### src/rtl/key_load_pkg.sv
// Shared sizing and FSM state type for the serial key loader.
package key_load_pkg;

  localparam int unsigned KEY_W    = 16;
  localparam int unsigned MAX_FAIL = 3;
  localparam int unsigned IDX_W    = $clog2(KEY_W);
  // One extra count for the trailing parity beat.
  localparam int unsigned CNT_W    = $clog2(KEY_W + 1);

  typedef enum logic [1:0] {
    StIdle,
    StShift,
    StCheck,
    StCommit
  } state_e;

endpackage

### src/rtl/key_load_ctrl_if.sv
// Serial key-load handshake between a key source and the loader.
interface key_load_ctrl_if;

  logic load_start;
  logic key_bit;
  logic key_valid;
  logic key_ready;

  modport master (
    output load_start,
    output key_bit,
    output key_valid,
    input  key_ready
  );

  modport slave (
    input  load_start,
    input  key_bit,
    input  key_valid,
    output key_ready
  );

endinterface

### src/rtl/key_shadow_sr.sv
// Shadow register, beat counter and running parity for one serial key load.
module key_shadow_sr
  import key_load_pkg::*;
(
  input  logic             clk,
  input  logic             rst_n,
  input  logic             clear,
  input  logic             shift_en,
  input  logic             bit_in,
  output logic [KEY_W-1:0] shadow,
  output logic             last_beat,
  output logic             parity_err
);

  logic [CNT_W-1:0] beat_cnt;
  logic             parity;

  always_ff @(posedge clk) begin
    if (!rst_n || clear) begin
      shadow   <= '0;
      beat_cnt <= '0;
      parity   <= 1'b0;
    end else if (shift_en) begin
      if (beat_cnt < CNT_W'(KEY_W)) begin
        shadow[beat_cnt[IDX_W-1:0]] <= bit_in;
      end
      beat_cnt <= beat_cnt + CNT_W'(1);
      parity   <= parity ^ bit_in;
    end
  end

  // Next accepted beat is the parity bit.
  assign last_beat  = (beat_cnt == CNT_W'(KEY_W));
  // XOR over data and parity beats; nonzero means the even-parity check failed.
  assign parity_err = parity;

endmodule

### src/rtl/key_load_ctrl.sv
// Serial key loader: shifts in a key plus even parity, commits it atomically to key_out.
module key_load_ctrl
  import key_load_pkg::*;
(
  input  logic             clk,
  input  logic             rst_n,
  key_load_ctrl_if.slave   bus,
  output logic [KEY_W-1:0] key_out,
  output logic             key_applied,
  output logic             busy,
  output logic             err,
  output logic [1:0]       fail_cnt,
  output logic             lockout
);

  state_e           state_q;
  logic             ready_q;
  logic [KEY_W-1:0] shadow;
  logic             last_beat;
  logic             parity_err;
  logic             clear;
  logic             shift_en;

  assign bus.key_ready = ready_q;

  // A start pulse restarts the shadow only where a load may (re)begin.
  assign clear    = bus.load_start && ((state_q == StIdle && !lockout) || state_q == StShift);
  assign shift_en = bus.key_valid && ready_q && !bus.load_start;

  key_shadow_sr u_shadow (
    .clk        (clk),
    .rst_n      (rst_n),
    .clear      (clear),
    .shift_en   (shift_en),
    .bit_in     (bus.key_bit),
    .shadow     (shadow),
    .last_beat  (last_beat),
    .parity_err (parity_err)
  );

  always_ff @(posedge clk) begin
    if (!rst_n) begin
      state_q     <= StIdle;
      ready_q     <= 1'b0;
      key_out     <= '0;
      key_applied <= 1'b0;
      busy        <= 1'b0;
      err         <= 1'b0;
      fail_cnt    <= '0;
      lockout     <= 1'b0;
    end else begin
      err <= 1'b0;
      unique case (state_q)
        StIdle: begin
          if (bus.load_start && !lockout) begin
            state_q <= StShift;
            ready_q <= 1'b1;
            busy    <= 1'b1;
          end
        end
        StShift: begin
          if (shift_en && last_beat) begin
            state_q <= StCheck;
            ready_q <= 1'b0;
          end
        end
        StCheck: begin
          if (!parity_err) begin
            state_q <= StCommit;
          end else begin
            state_q <= StIdle;
            busy    <= 1'b0;
            err     <= 1'b1;
            if (fail_cnt != 2'(MAX_FAIL)) begin
              fail_cnt <= fail_cnt + 2'd1;
            end
            if (fail_cnt == 2'(MAX_FAIL - 1)) begin
              lockout <= 1'b1;
            end
          end
        end
        StCommit: begin
          state_q     <= StIdle;
          busy        <= 1'b0;
          key_out     <= shadow;
          key_applied <= 1'b1;
          fail_cnt    <= '0;
        end
        default: begin
          state_q <= StIdle;
          ready_q <= 1'b0;
          busy    <= 1'b0;
        end
      endcase
    end
  end

endmodule

### src/flat_wrapper.sv
// flat-port wrapper written by rule: the top's interface ports become plain ports
module key_load_ctrl_flat import key_load_pkg::*;
  (clk, rst_n, key_out, key_applied, busy, err, fail_cnt, lockout, bus_load_start, bus_key_bit, bus_key_valid, bus_key_ready);
  key_load_ctrl_if bus_i ();
  input  logic clk;
  input  logic rst_n;
  output logic [KEY_W-1:0] key_out;
  output logic key_applied;
  output logic busy;
  output logic err;
  output logic [1:0] fail_cnt;
  output logic lockout;
  input wire logic [$bits(bus_i.load_start)-1:0] bus_load_start;
  input wire logic [$bits(bus_i.key_bit)-1:0] bus_key_bit;
  input wire logic [$bits(bus_i.key_valid)-1:0] bus_key_valid;
  output wire logic [$bits(bus_i.key_ready)-1:0] bus_key_ready;
  assign bus_i.load_start = bus_load_start;
  assign bus_i.key_bit = bus_key_bit;
  assign bus_i.key_valid = bus_key_valid;
  assign bus_key_ready = bus_i.key_ready;
  key_load_ctrl u_core (.clk(clk), .rst_n(rst_n), .bus(bus_i), .key_out(key_out), .key_applied(key_applied), .busy(busy), .err(err), .fail_cnt(fail_cnt), .lockout(lockout));
endmodule
### config.mk
export PLATFORM = ihp-sg13g2
export DESIGN_NAME = key_load_ctrl_flat
export DESIGN_NICKNAME = d
export VERILOG_FILES = /design/src/rtl/key_load_pkg.sv /design/src/rtl/key_load_ctrl_if.sv /design/src/rtl/key_shadow_sr.sv /design/src/rtl/key_load_ctrl.sv /design/src/flat_wrapper.sv
export SDC_FILE = /design/constraint.sdc
export NUM_CORES = 1
export LEC_CHECK = 0
export BUFFER_PORTS_ARGS = -buffer_cell sg13g2_buf_4
export CAP_MARGIN = 20
export CORE_MARGIN = 22
export CORE_UTILIZATION = 54
export CTS_CLUSTER_SIZE = 8
export DETAILED_ROUTE_END_ITERATION = 12
export PLACE_DENSITY_LB_ADDON = 0.08
export SETUP_SLACK_MARGIN = 0.1
export SLEW_MARGIN = 10
export SYNTH_ARGS = -nofsm -noshare
export SYNTH_HDL_FRONTEND = slang
export SYNTH_SLANG_ARGS = --single-unit
### constraint.sdc
create_clock -name clk -period 2 [get_ports clk]
set_input_delay 0.1 -clock clk [delete_from_list [all_inputs] [get_ports clk]]
set_output_delay 0.1 -clock clk [all_outputs]
set_load 0.01 [all_outputs]
==> results.py, run 1 <==
metrics = {
    "timing": {
        "final_max_slew_viol_count": 0,
        "worst_slew_pin_slew_ns": 0.383,
        "worst_hold_slack_ns": 0.0487,
        "drv_fanout": 0,
        "fin_crit_ns": 1.15,
        "finalCritPeriodShare_pct": 57.7,
        "skew_ns": 0.00339,
        "setup_tns_ns": 0,
        "slew_headroom_pct": 84.7,
        "setup_viol": 0,
        "rsz0062_at_grt": "no",
        "hold_viol": 0,
        "fmax_ghz": 0.866,
    },
    "route": {
        "vias": 1680,
        "routedWlPerCell_um": 20.8,
        "metal2Wirelength_um": 3330,
        "via_per_inst": 5.56,
        "wl_metal3_um": 2740,
        "wl_metal4_um": 204,
        "wl_um": 6270,
        "drt_iter0_drc": 101,
        "drc": 0,
        "ant_nets": 0,
        "first_pass_iters": 4,
    },
    "critical_path": {
        "start_kind": "register",
        "cp-endpoint": "u_core.u_shadow.beat_cnt[4]",
        "cp_common_cell": "buf_1",
        "crit_chain": "buf_1, nor2b_1, o21ai_1, buf_1, nor2_1",
        "crit_cells": 5,
        "timing.rr.end": "u_core.u_shadow.beat_cnt[4]",
        "crit_start": "u_core.state_q[0]",
        "crit_fanout": 8,
        "worst-r2r-cell-count": 5,
        "max_stage_delay_ns": 0.32,
        "cpLargestDelayFamily": "buffers and inverters",
        "r2r-start": "u_core.state_q[0]",
        "critPathCaptureType": "register",
        "critical_path.slowest_cell": "o21ai_1",
        "cp_num_buf_inv": 2,
        "worstSetupPathType": "reg -> reg",
        "rrSetupSlack_ns": 0.85,
        "required_ns": 2.10,
        "arrival_ns": 1.26,
    },
    "synthesis": {
        "netlist_area_sq_um": 4170,
        "yosysWarnings": 1,
        "synthMostInstantiatedCell": "dfrbpq_1",
        "ys_ff_latch": 47,
        "synth-main-ff-cell": "dfrbpq_1",
        "ys_seq_area_share_pct": 55.2,
        "yosysTopAreaCellShare_pct": 55.2,
        "synthTopCellsByCount": "47 x dfrbpq_1, 20 x and2_1, 20 x mux2_1",
        "yosysTopAreaCell": "dfrbpq_1",
        "netlist_top_cells_area": "dfrbpq_1 55%, mux2_1 8.7%, nand4_1 4.7%",
        "synth_cell_types": 25,
        "synthCells": 219,
        "avgSynthCellArea_sq_um": 19.1,
    },
    "placed_design": {
        "gp_congestion": 0.474,
        "portBuffers": 27,
        "dp_hpwl_um": 5020,
    },
    "run_status": {
        "status": "finished clean",
    },
    "cts": {
        "postCtsSetupBuffers": 0,
        "cts-hold-fix-buffers": 0,
        "clockBufferDepth": 2,
        "clock_latency_ns": 0.22,
        "path_clk_slew_ns": 0.04,
        "cts_resized": 0,
        "root_buffer": "buf_4",
        "h-tree-depth": 3,
        "cts_tree": "built",
        "cts_sinks": 47,
        "cts-buffers-inserted": 9,
    },
    "pwr": {
        "p_clk_share_pct": 21.0,
        "seq_power_share_pct": 75.4,
        "leakage_nw": 189,
        "switchingPower_w": 0.000232,
        "ir_drop_mv": 3.90,
        "swShare_pct": 13.7,
        "p_int_w": 0.00146,
        "power.density_nw_per_um2": 344,
        "combinationalPowerShare_pct": 3.6,
    },
    "worst_hold_path": {
        "hold_class": "in -> reg",
    },
    "global_route": {
        "grt_pass1_vias": 1690,
        "overflow": 0,
        "grt_pass1_wl_um": 10300,
        "antenna_found_initial": 0,
        "grtUsageTotal_pct": 5.24,
        "grt_max_degree": 9,
    },
    "floorplanning": {
        "ioPinCount": 28,
        "initial_core_util_pct": 54.7,
        "dieWidth_um": 132,
        "die_h_um": 132,
        "dieArea_sq_um": 17400,
        "rows": 23,
        "core_sq_um": 7640,
        "n_tap_cell": 0,
    },
    "layout": {
        "fill_cells": 410,
        "num_antenna_cells": 0,
        "fin_nets": 308,
        "drive_gt1_share_pct": 14.6,
        "multi_input_area_sq_um": 1630,
        "areaGrowthSynthToFinish_pct": 18.1,
        "seq_area_sq_um": 2300,
    },
    "flow_run": {
        "max_cap_viol_count": 0,
    },
}
[layout make-up]
| class | count | area share, % |
|---|---|---|
| clock inverter | 1 | 0.110 |
| timing repair buffer | 43 | 10.3 |
| inverter | 2 | 0.221 |
| multi-input combinational | 153 | 33.1 |
| tie | 47 | 6.92 |
| sequential | 47 | 46.7 |
| clock buffer | 9 | 2.65 |
[how the worst min path moves through the flow]
stage / slack (ns) / to / startpoint / cells past startpoint
floorplan: 0.27 / err / u_core.err / 0
global placement: 0.28 / u_core.err / rst_n / 2
detailed placement: 0.28 / u_core.err / rst_n / 2
CTS: 0.03 / u_core.err / rst_n / 2
global route: 0.03 / u_core.err / rst_n / 2
finish: 0.05 / u_core.err / rst_n / 2
[cell families after synthesis]
kind of cell / count (synthesis) / share of synthesized area, %
other cells: 1 / 0.174
simple gates: 91 / 20.3
xor+xnor: 6 / 2.09
mux: 20 / 8.69
compound gates: 36 / 7.95
buf+inv: 18 / 5.61
flops: 47 / 55.2
[flip-flops by register name, summed over array words and instances, names as in the netlist]
name / flops
u_core.key_applied: 1
u_core.fail_cnt: 2
u_core.state_q: 2
u_core.busy: 1
u_core.lockout: 1
u_core.u_shadow.shadow: 16
u_core.err: 1
u_core.u_shadow.parity_err: 1
u_core.u_shadow.beat_cnt: 5
u_core.bus.key_ready: 1
u_core.key_out: 16
[worst register-to-register path: stages, from the launching register on]
cell,delay (ns)
dfrbpq_1,0.19
buf_1,0.14
nor2b_1,0.06
o21ai_1,0.32
buf_1,0.25
nor2_1,0.07
[placed cells by master (no fill, tap or decap), types with 2 or more instances in the layout]
| cell type | Yosys | routed |
|---|---|---|
| dfrbpq_1 | 47 | 47 |
| nor2_2 | 2 | 2 |
| xor2_1 | 6 | 6 |
| and2_1 | 20 | 20 |
| mux2_1 | 20 | 20 |
| nand2b_1 | 4 | 4 |
| nor2b_1 | 11 | 11 |
| tiehi | 1 | 47 |
| nand3_1 | 8 | 8 |
| a21oi_1 | 18 | 18 |
| nor2b_2 | 5 | 5 |
| o21ai_1 | 16 | 16 |
| inv_1 | 2 | 3 |
| nand4_1 | 18 | 18 |
| nand2_1 | 7 | 7 |
| buf_1 | 4 | 16 |
| nor3_1 | 3 | 3 |
| nor2_1 | 11 | 11 |
| buf_4 | 5 | 36 |
[routing by layer]
metal,GRT usage (%),share of wire [%]
Metal3,8.22,44
Metal5,0,0
Metal2,13.3,53
Metal4,0,3.3
[metrics by stage]
stage	power, W	util, %	cells	setup WS (ns)	instance area [sq um]
2_1_floorplan	0.00134	-	265	1.03	4510
6_report	0.00169	64.6	302	0.845	4930
4_1_cts	0.00171	64.6	302	0.837	4930
3_3_place_gp	0.00135	62.8	292	0.792	4790
3_5_place_dp	0.00135	62.8	292	0.851	4790
5_1_grt	0.00175	64.6	302	0.687	4930
[power by group through the flow]
stage	clock [W]	sequential (W)	combinational, W
global placement	0	0.00129	0.0000598
finish	0.000355	0.00128	0.0000609
floorplan	0	0.00130	0.0000443
detailed placement	0	0.00129	0.0000594
CTS	0.000374	0.00128	0.0000597
global route	0.000403	0.00128	0.0000687
Note: power is estimated with default switching activity, not from simulation.
==> run 2, diff against run 1 <==
--- a/config.mk
+++ b/config.mk
@@ -5,10 +5,11 @@
 export SDC_FILE = /design/constraint.sdc
 export NUM_CORES = 1
 export LEC_CHECK = 0
+export ABC_AREA = 1
 export BUFFER_PORTS_ARGS = -buffer_cell sg13g2_buf_4
 export CAP_MARGIN = 20
 export CORE_MARGIN = 22
-export CORE_UTILIZATION = 54
+export CORE_UTILIZATION = 51
 export CTS_CLUSTER_SIZE = 8
 export DETAILED_ROUTE_END_ITERATION = 12
 export PLACE_DENSITY_LB_ADDON = 0.08
==> constraint.sdc (replaced) <==
create_clock -name clk -period 0.93 [get_ports clk]
set_input_delay 0.0465 -clock clk [delete_from_list [all_inputs] [get_ports clk]]
set_output_delay 0.0465 -clock clk [all_outputs]
set_load 0.01 [all_outputs]
==> run 2 against run 1 <==
  * The run now ends with setup timing unresolved
  * Clock skew up 0.0032 ns
  * Routed wire length rose by 5.2%
  * First-iteration DRC count fell by 50%
  * Area after synthesis shrank 5.8%
  * Combinational power grew to 4.6 times the previous value
  * Global-route usage increased by 0.17 points
  * Flip-flop and latch count unchanged
  * Die area decreased by 0.16%
  * Critical path type unchanged
==> results.py, run 2 <==
metrics = {
    "global_route": {
        "overflow": 0,
        "grtUsageTotal_pct": 5.41,
        "grt_max_degree": 9,
        "grt_pass1_vias": 1873,
        "grt_pass1_wl_um": 10600,
        "antenna_found_initial": 0,
    },
    "timing": {
        "hold_viol": 0,
        "fmax_ghz": 1.00,
        "slew_headroom_pct": 89.9,
        "skew_ns": 0.00660,
        "layout_setup_ws_ns": -0.0674,
        "fin_crit_ns": 0.997,
        "drv_fanout": 0,
        "worst_hold_slack_ns": 0.0117,
        "finalCritPeriodShare_pct": 107,
        "worst_slew_pin_slew_ns": 0.252,
        "final_max_slew_viol_count": 0,
        "rsz0062_at_grt": "yes",
        "setup_viol": 13,
    },
    "layout": {
        "final_common_cell": "tiehi",
        "num_antenna_cells": 0,
        "layout_common_cells": "47 x tiehi, 43 x dfrbpq_1, 38 x buf_4",
        "drive_gt1_share_pct": 25.3,
        "areaGrowthSynthToFinish_pct": 34.6,
        "fin_nets": 368,
        "fin_area_sq_um": 5290,
        "top_regs": "u_core.key_out x16, u_core.u_shadow.shadow x16, u_core.u_shadow.beat_cnt x5",
    },
    "pwr": {
        "switchingPower_w": 0.000625,
        "p_int_w": 0.00335,
        "leakage_nw": 170,
        "p_clk_share_pct": 22.2,
        "seq_power_share_pct": 70.8,
        "power.density_nw_per_um2": 751,
        "ir_drop_mv": 9.44,
        "swShare_pct": 15.7,
        "combinationalPowerShare_pct": 7.0,
    },
    "critical_path": {
        "worst-r2r-cell-count": 8,
        "cp_num_buf_inv": 0,
        "required_ns": 1.03,
        "r2r-start": "u_core.bus.key_ready",
        "max_stage_delay_ns": 0.20,
        "critical_path.slowest_cell": "dfrbpq_2",
        "crit_fanout": 5,
        "crit_chain": "nand2_2, nor2b_2, nand2_2, nor3_2, nand2_1, nor2_1, a21oi_1, nor2_1",
        "start_kind": "register",
        "arrival_ns": 1.10,
        "crit_start": "u_core.bus.key_ready",
        "worstSetupPathType": "reg -> reg",
        "rrSetupSlack_ns": -0.07,
        "critPathCaptureType": "register",
        "cpLargestDelayFamily": "simple AND/OR/NAND/NOR gates",
        "timing.rr.end": "u_core.u_shadow.shadow[6]",
    },
    "synthesis": {
        "yosysTopAreaCellShare_pct": 58.5,
        "yosysWarnings": 1,
        "netlist_area_sq_um": 3930,
        "ys_seq_area_share_pct": 58.5,
        "avgSynthCellArea_sq_um": 16.0,
        "yosysTopAreaCell": "dfrbpq_1",
        "netlist_top_cells_area": "dfrbpq_1 59%, a21oi_1 9.7%, nor2_1 5.9%",
        "synthMostInstantiatedCell": "dfrbpq_1",
        "synth-main-ff-cell": "dfrbpq_1",
        "synth_cell_types": 20,
        "synthTopCellsByCount": "47 x dfrbpq_1, 42 x a21oi_1, 38 x inv_1",
        "ys_ff_latch": 47,
        "synthCells": 246,
    },
    "worst_hold_path": {
        "worstHoldEndpoint": "u_core.fail_cnt[1]",
        "min_from": "rst_n",
        "hold_class": "in -> reg",
        "hold_depth": 3,
    },
    "flow_run": {
        "max_cap_viol_count": 0,
    },
    "route": {
        "drc": 0,
        "wl_metal4_um": 163,
        "metal2Wirelength_um": 3540,
        "wl_um": 6600,
        "via_per_inst": 4.97,
        "routedWlPerCell_um": 17.9,
        "ant_nets": 0,
        "wl_metal3_um": 2900,
        "drt_iter0_drc": 51,
        "first_pass_iters": 4,
        "vias": 1829,
    },
    "floorplanning": {
        "n_tap_cell": 0,
        "dieArea_sq_um": 17400,
        "ioPinCount": 28,
        "rows": 23,
        "die_h_um": 132,
        "core_sq_um": 7600,
        "dieWidth_um": 132,
        "initial_core_util_pct": 51.8,
    },
    "cts": {
        "path_clk_slew_ns": 0.05,
        "h-tree-depth": 3,
        "root_buffer": "buf_4",
        "clock_latency_ns": 0.23,
        "cts_sinks": 47,
        "clockBufferDepth": 2,
        "cts_tree": "built",
        "cts-buffers-inserted": 9,
    },
    "run_status": {
        "failed_checks": "setup timing",
        "status": "finished with violations",
    },
    "placed_design": {
        "gp_congestion": 0.486,
        "dp_hpwl_um": 4980,
        "dpl_cell_area_sq_um": 4800,
        "portBuffers": 27,
    },
}
-- run 2: cell types whose count changed in the layout (fill, tap and decap cells not counted), sizes merged, moves of 19 or more --
cell   previous run  this run
a21oi            18        42
buf              52        80
mux2             20         0
nor2             13        32
and2             21         0
inv               3        42
-- run 2: kinds of logic after synthesis --
kind of cell	count (synthesis)	synth area share, %
flops	47	58.5
buf+inv	48	7.98
compound gates	63	14.5
other cells	1	0.185
simple gates	87	18.8
-- run 2: metal layers --
layer,share of wire (%),GRT usage [%]
Metal2,54,13.6
Metal3,44,8.61
Metal4,2.5,0
Metal5,0,0
-- run 2: cell type report --
class	count	area (sq um)
clock buffers	15	174
clock inverters	1	5.44
fillers	380	2300
inverters	41	245
multi-input cells	150	1460
flip-flops and latches	47	2310
tie cells	47	341
repair buffers	67	760
-- run 2: metrics by stage --
stage | TNS, ns | util (%) | std cells | setup slack [ns] | total power, W
after CTS | -0.0380 | 66.8 | 354 | -0.0109 | 0.00399
after global placement | -0.0250 | 63.2 | 334 | -0.0250 | 0.00309
after global routing | -1.85 | 69.7 | 368 | -0.126 | 0.00411
after floorplan | -0.00981 | - | 292 | -0.00491 | 0.00299
final | -0.529 | 69.7 | 368 | -0.0674 | 0.00398
after detailed placement | -0.0524 | 63.2 | 334 | -0.0364 | 0.00309
-- run 2: worst max-delay path by stage --
stage                           endpoint  cells past startpoint
2_1_floorplan  u_core.u_shadow.shadow[5]                      8
3_3_place_gp        u_core.bus.key_ready                      8
3_5_place_dp        u_core.bus.key_ready                      8
4_1_cts        u_core.u_shadow.shadow[6]                      8
5_1_grt        u_core.u_shadow.shadow[1]                      9
6_report       u_core.u_shadow.shadow[6]                      8
-- run 2: tightest hold or removal path, stage by stage --
cell and delay [ns]:
buf_4 0.07, nand2_1 0.05, a21oi_1 0.03
-- run 2: repair_timing --
item	in CTS	in global routing
gates cloned	0	0
hold endpoints to repair	3	0
setup buffers	2	14
hold buffers	2	0
endpoints found under the setup margin	41	38
resized for setup	11	25
pin swaps	6	12
-- run 2: power groups by stage --
stage               registers, W  logic (W)  clock network (W)
floorplan                0.00286   0.000135                  0
global placement         0.00285   0.000242                  0
detailed placement       0.00285   0.000242                  0
CTS                      0.00281   0.000256           0.000915
global route             0.00282   0.000313           0.000980
finish                   0.00282   0.000278           0.000882
==> run 3, diff against run 2 <==
--- a/config.mk
+++ b/config.mk
@@ -12,6 +12,7 @@
 export CORE_UTILIZATION = 51
 export CTS_CLUSTER_SIZE = 8
 export DETAILED_ROUTE_END_ITERATION = 12
+export HOLD_SLACK_MARGIN = 0.05
 export PLACE_DENSITY_LB_ADDON = 0.08
 export SETUP_SLACK_MARGIN = 0.1
 export SLEW_MARGIN = 10
==> run 3 against run 2 <==
  * The flow still finishes with violations (setup timing)
  * Power increased by 0.34%
  * Count of clock-buffer cells in the layout stayed put
  * Routed wire length rose by 1.8%
  * Combinational power is 3% higher
  * Register-to-register slack about the same
  * Global-route usage grew 0.081 points
  * Cell area rose by 0.93%
  * Clock skew hardly changed
  * Worst hold slack better by 0.071 ns
  * Setup slack worse by 0.0013 ns
  * Sequential power hardly changed
  * Critical path type unchanged
  * Critical endpoint unchanged
==> results.py, run 3 (synthesis gave the netlist of run 2 again) <==
metrics = {
    "run_status": {
        "status": "finished with violations",
        "failed_checks": "setup timing",
    },
    "global_route": {
        "overflow": 0,
        "grtUsageTotal_pct": 5.49,
        "grt_max_degree": 9,
        "grt_pass1_vias": 1889,
        "antenna_found_initial": 0,
        "grt_pass1_wl_um": 10800,
    },
    "timing": {
        "finalCritPeriodShare_pct": 107,
        "rsz0062_at_grt": "yes",
        "final_max_slew_viol_count": 0,
        "layout_setup_ws_ns": -0.0686,
        "slew_headroom_pct": 90.0,
        "worst_slew_pin_slew_ns": 0.250,
        "setup_viol": 14,
        "hold_viol": 0,
        "fmax_ghz": 1.00,
        "worst_hold_slack_ns": 0.0822,
        "fin_crit_ns": 0.999,
        "skew_ns": 0.00670,
        "drv_fanout": 0,
    },
    "floorplanning": {
        "n_tap_cell": 0,
        "dieArea_sq_um": 17400,
        "core_sq_um": 7600,
        "rows": 23,
        "die_h_um": 132,
        "initial_core_util_pct": 51.8,
        "ioPinCount": 28,
        "dieWidth_um": 132,
    },
    "pwr": {
        "swShare_pct": 15.8,
        "power.density_nw_per_um2": 747,
        "leakage_nw": 169,
        "p_int_w": 0.00336,
        "p_clk_share_pct": 22.2,
        "switchingPower_w": 0.000632,
        "seq_power_share_pct": 70.6,
        "combinationalPowerShare_pct": 7.2,
        "ir_drop_mv": 5.65,
    },
    "critical_path": {
        "rrSetupSlack_ns": -0.07,
        "r2r-start": "u_core.bus.key_ready",
        "worstSetupPathType": "reg -> reg",
        "worst-r2r-cell-count": 8,
        "crit_fanout": 5,
        "start_kind": "register",
        "timing.rr.end": "u_core.u_shadow.shadow[6]",
        "critPathCaptureType": "register",
        "required_ns": 1.03,
        "arrival_ns": 1.10,
    },
    "worst_hold_path": {
        "hold_depth": 3,
        "worstHoldEndpoint": "u_core.u_shadow.parity_err",
        "min_from": "bus_key_bit",
        "hold_class": "in -> reg",
    },
    "layout": {
        "top_regs": "u_core.key_out x16, u_core.u_shadow.shadow x16, u_core.u_shadow.beat_cnt x5",
        "drive_gt1_share_pct": 25.1,
        "final_common_cell": "tiehi",
        "areaGrowthSynthToFinish_pct": 35.8,
        "fill_cells": 376,
        "utilization_pct": 70.4,
        "fin_nets": 371,
        "layout_common_cells": "47 x tiehi, 43 x dfrbpq_1, 38 x buf_4",
        "num_antenna_cells": 0,
    },
    "route": {
        "vias": 1820,
        "ant_nets": 0,
        "routedWlPerCell_um": 18.1,
        "drt_iter0_drc": 44,
        "drc": 0,
        "via_per_inst": 4.91,
        "first_pass_iters": 4,
        "wl_um": 6710,
    },
    "cts": {
        "clockBufferDepth": 2,
        "cts-buffers-inserted": 9,
        "clock_latency_ns": 0.23,
        "cts_sinks": 47,
        "path_clk_slew_ns": 0.05,
        "h-tree-depth": 3,
        "root_buffer": "buf_4",
        "cts_tree": "built",
    },
    "placed_design": {
        "portBuffers": 27,
        "gp_congestion": 0.486,
        "dp_hpwl_um": 4980,
    },
    "flow_run": {
        "max_cap_viol_count": 0,
    },
}
-- run 3: through the flow --
step / setup WS, ns / total power (W) / std cells / area, sq um / setup TNS, ns
2_1_floorplan: -0.00491 / 0.00299 / 292 / 4310 / -0.00981
3_3_place_gp: -0.0250 / 0.00309 / 334 / 4800 / -0.0250
3_5_place_dp: -0.0364 / 0.00309 / 334 / 4800 / -0.0524
4_1_cts: -0.0109 / 0.00399 / 357 / 5120 / -0.0379
5_1_grt: -0.126 / 0.00412 / 371 / 5340 / -1.85
6_report: -0.0686 / 0.00399 / 371 / 5340 / -0.597
-- run 3: metal layers --
layer	GRT usage, %	wire, um	vias to the layer above
Metal4	0	85	0
Metal3	8.77	2940	18
Metal2	13.8	3680	767
Metal5	0	0	-
Metal1	-	-	1035
-- run 3: critical path, cell delays in order (launching register included) --
cell and delay [ns]:
dfrbpq_2 0.20, nand2_2 0.04, nor2b_2 0.06, nand2_2 0.09
nor3_2 0.19, nand2_1 0.11, nor2_1 0.08, a21oi_1 0.04
nor2_1 0.06
-- run 3: repair_timing --
item	in CTS	in global routing
pin swaps	6	12
setup buffers	2	14
setup endpoints to repair	41	38
gates resized for setup	11	25
hold buffers	5	0
endpoints found under the hold margin	9	0
-- run 3: layout make-up --
type | instances | area, sq um | share of cell area [%]
repair buffers | 70 | 809 | 15.1
multi-input cells | 150 | 1460 | 27.3
clock buffers | 15 | 174 | 3.26
tie cells | 47 | 341 | 6.38
clock inverters | 1 | 5.44 | 0.102
inverters | 41 | 245 | 4.58
flip-flops and latches | 47 | 2310 | 43.2
-- run 3: worst max-delay path by stage --
stage	slack, ns	to	cells past startpoint	from
after CTS	-0.01	u_core.u_shadow.shadow[6]	8	u_core.bus.key_ready
after detailed placement	-0.04	u_core.bus.key_ready	8	u_core.bus.key_ready
after global routing	-0.13	u_core.u_shadow.shadow[1]	9	u_core.bus.key_ready
after floorplan	-0.005	u_core.u_shadow.shadow[5]	8	u_core.bus.key_ready
final	-0.07	u_core.u_shadow.shadow[6]	8	u_core.bus.key_ready
after global placement	-0.02	u_core.bus.key_ready	8	u_core.bus.key_ready
-- run 3: power groups by stage --
stage	logic, W	registers [W]	clock network (W)
5_1_grt	0.000322	0.00282	0.000980
2_1_floorplan	0.000135	0.00286	0
4_1_cts	0.000264	0.00281	0.000915
3_3_place_gp	0.000242	0.00285	0
6_report	0.000287	0.00282	0.000886
3_5_place_dp	0.000242	0.00285	0
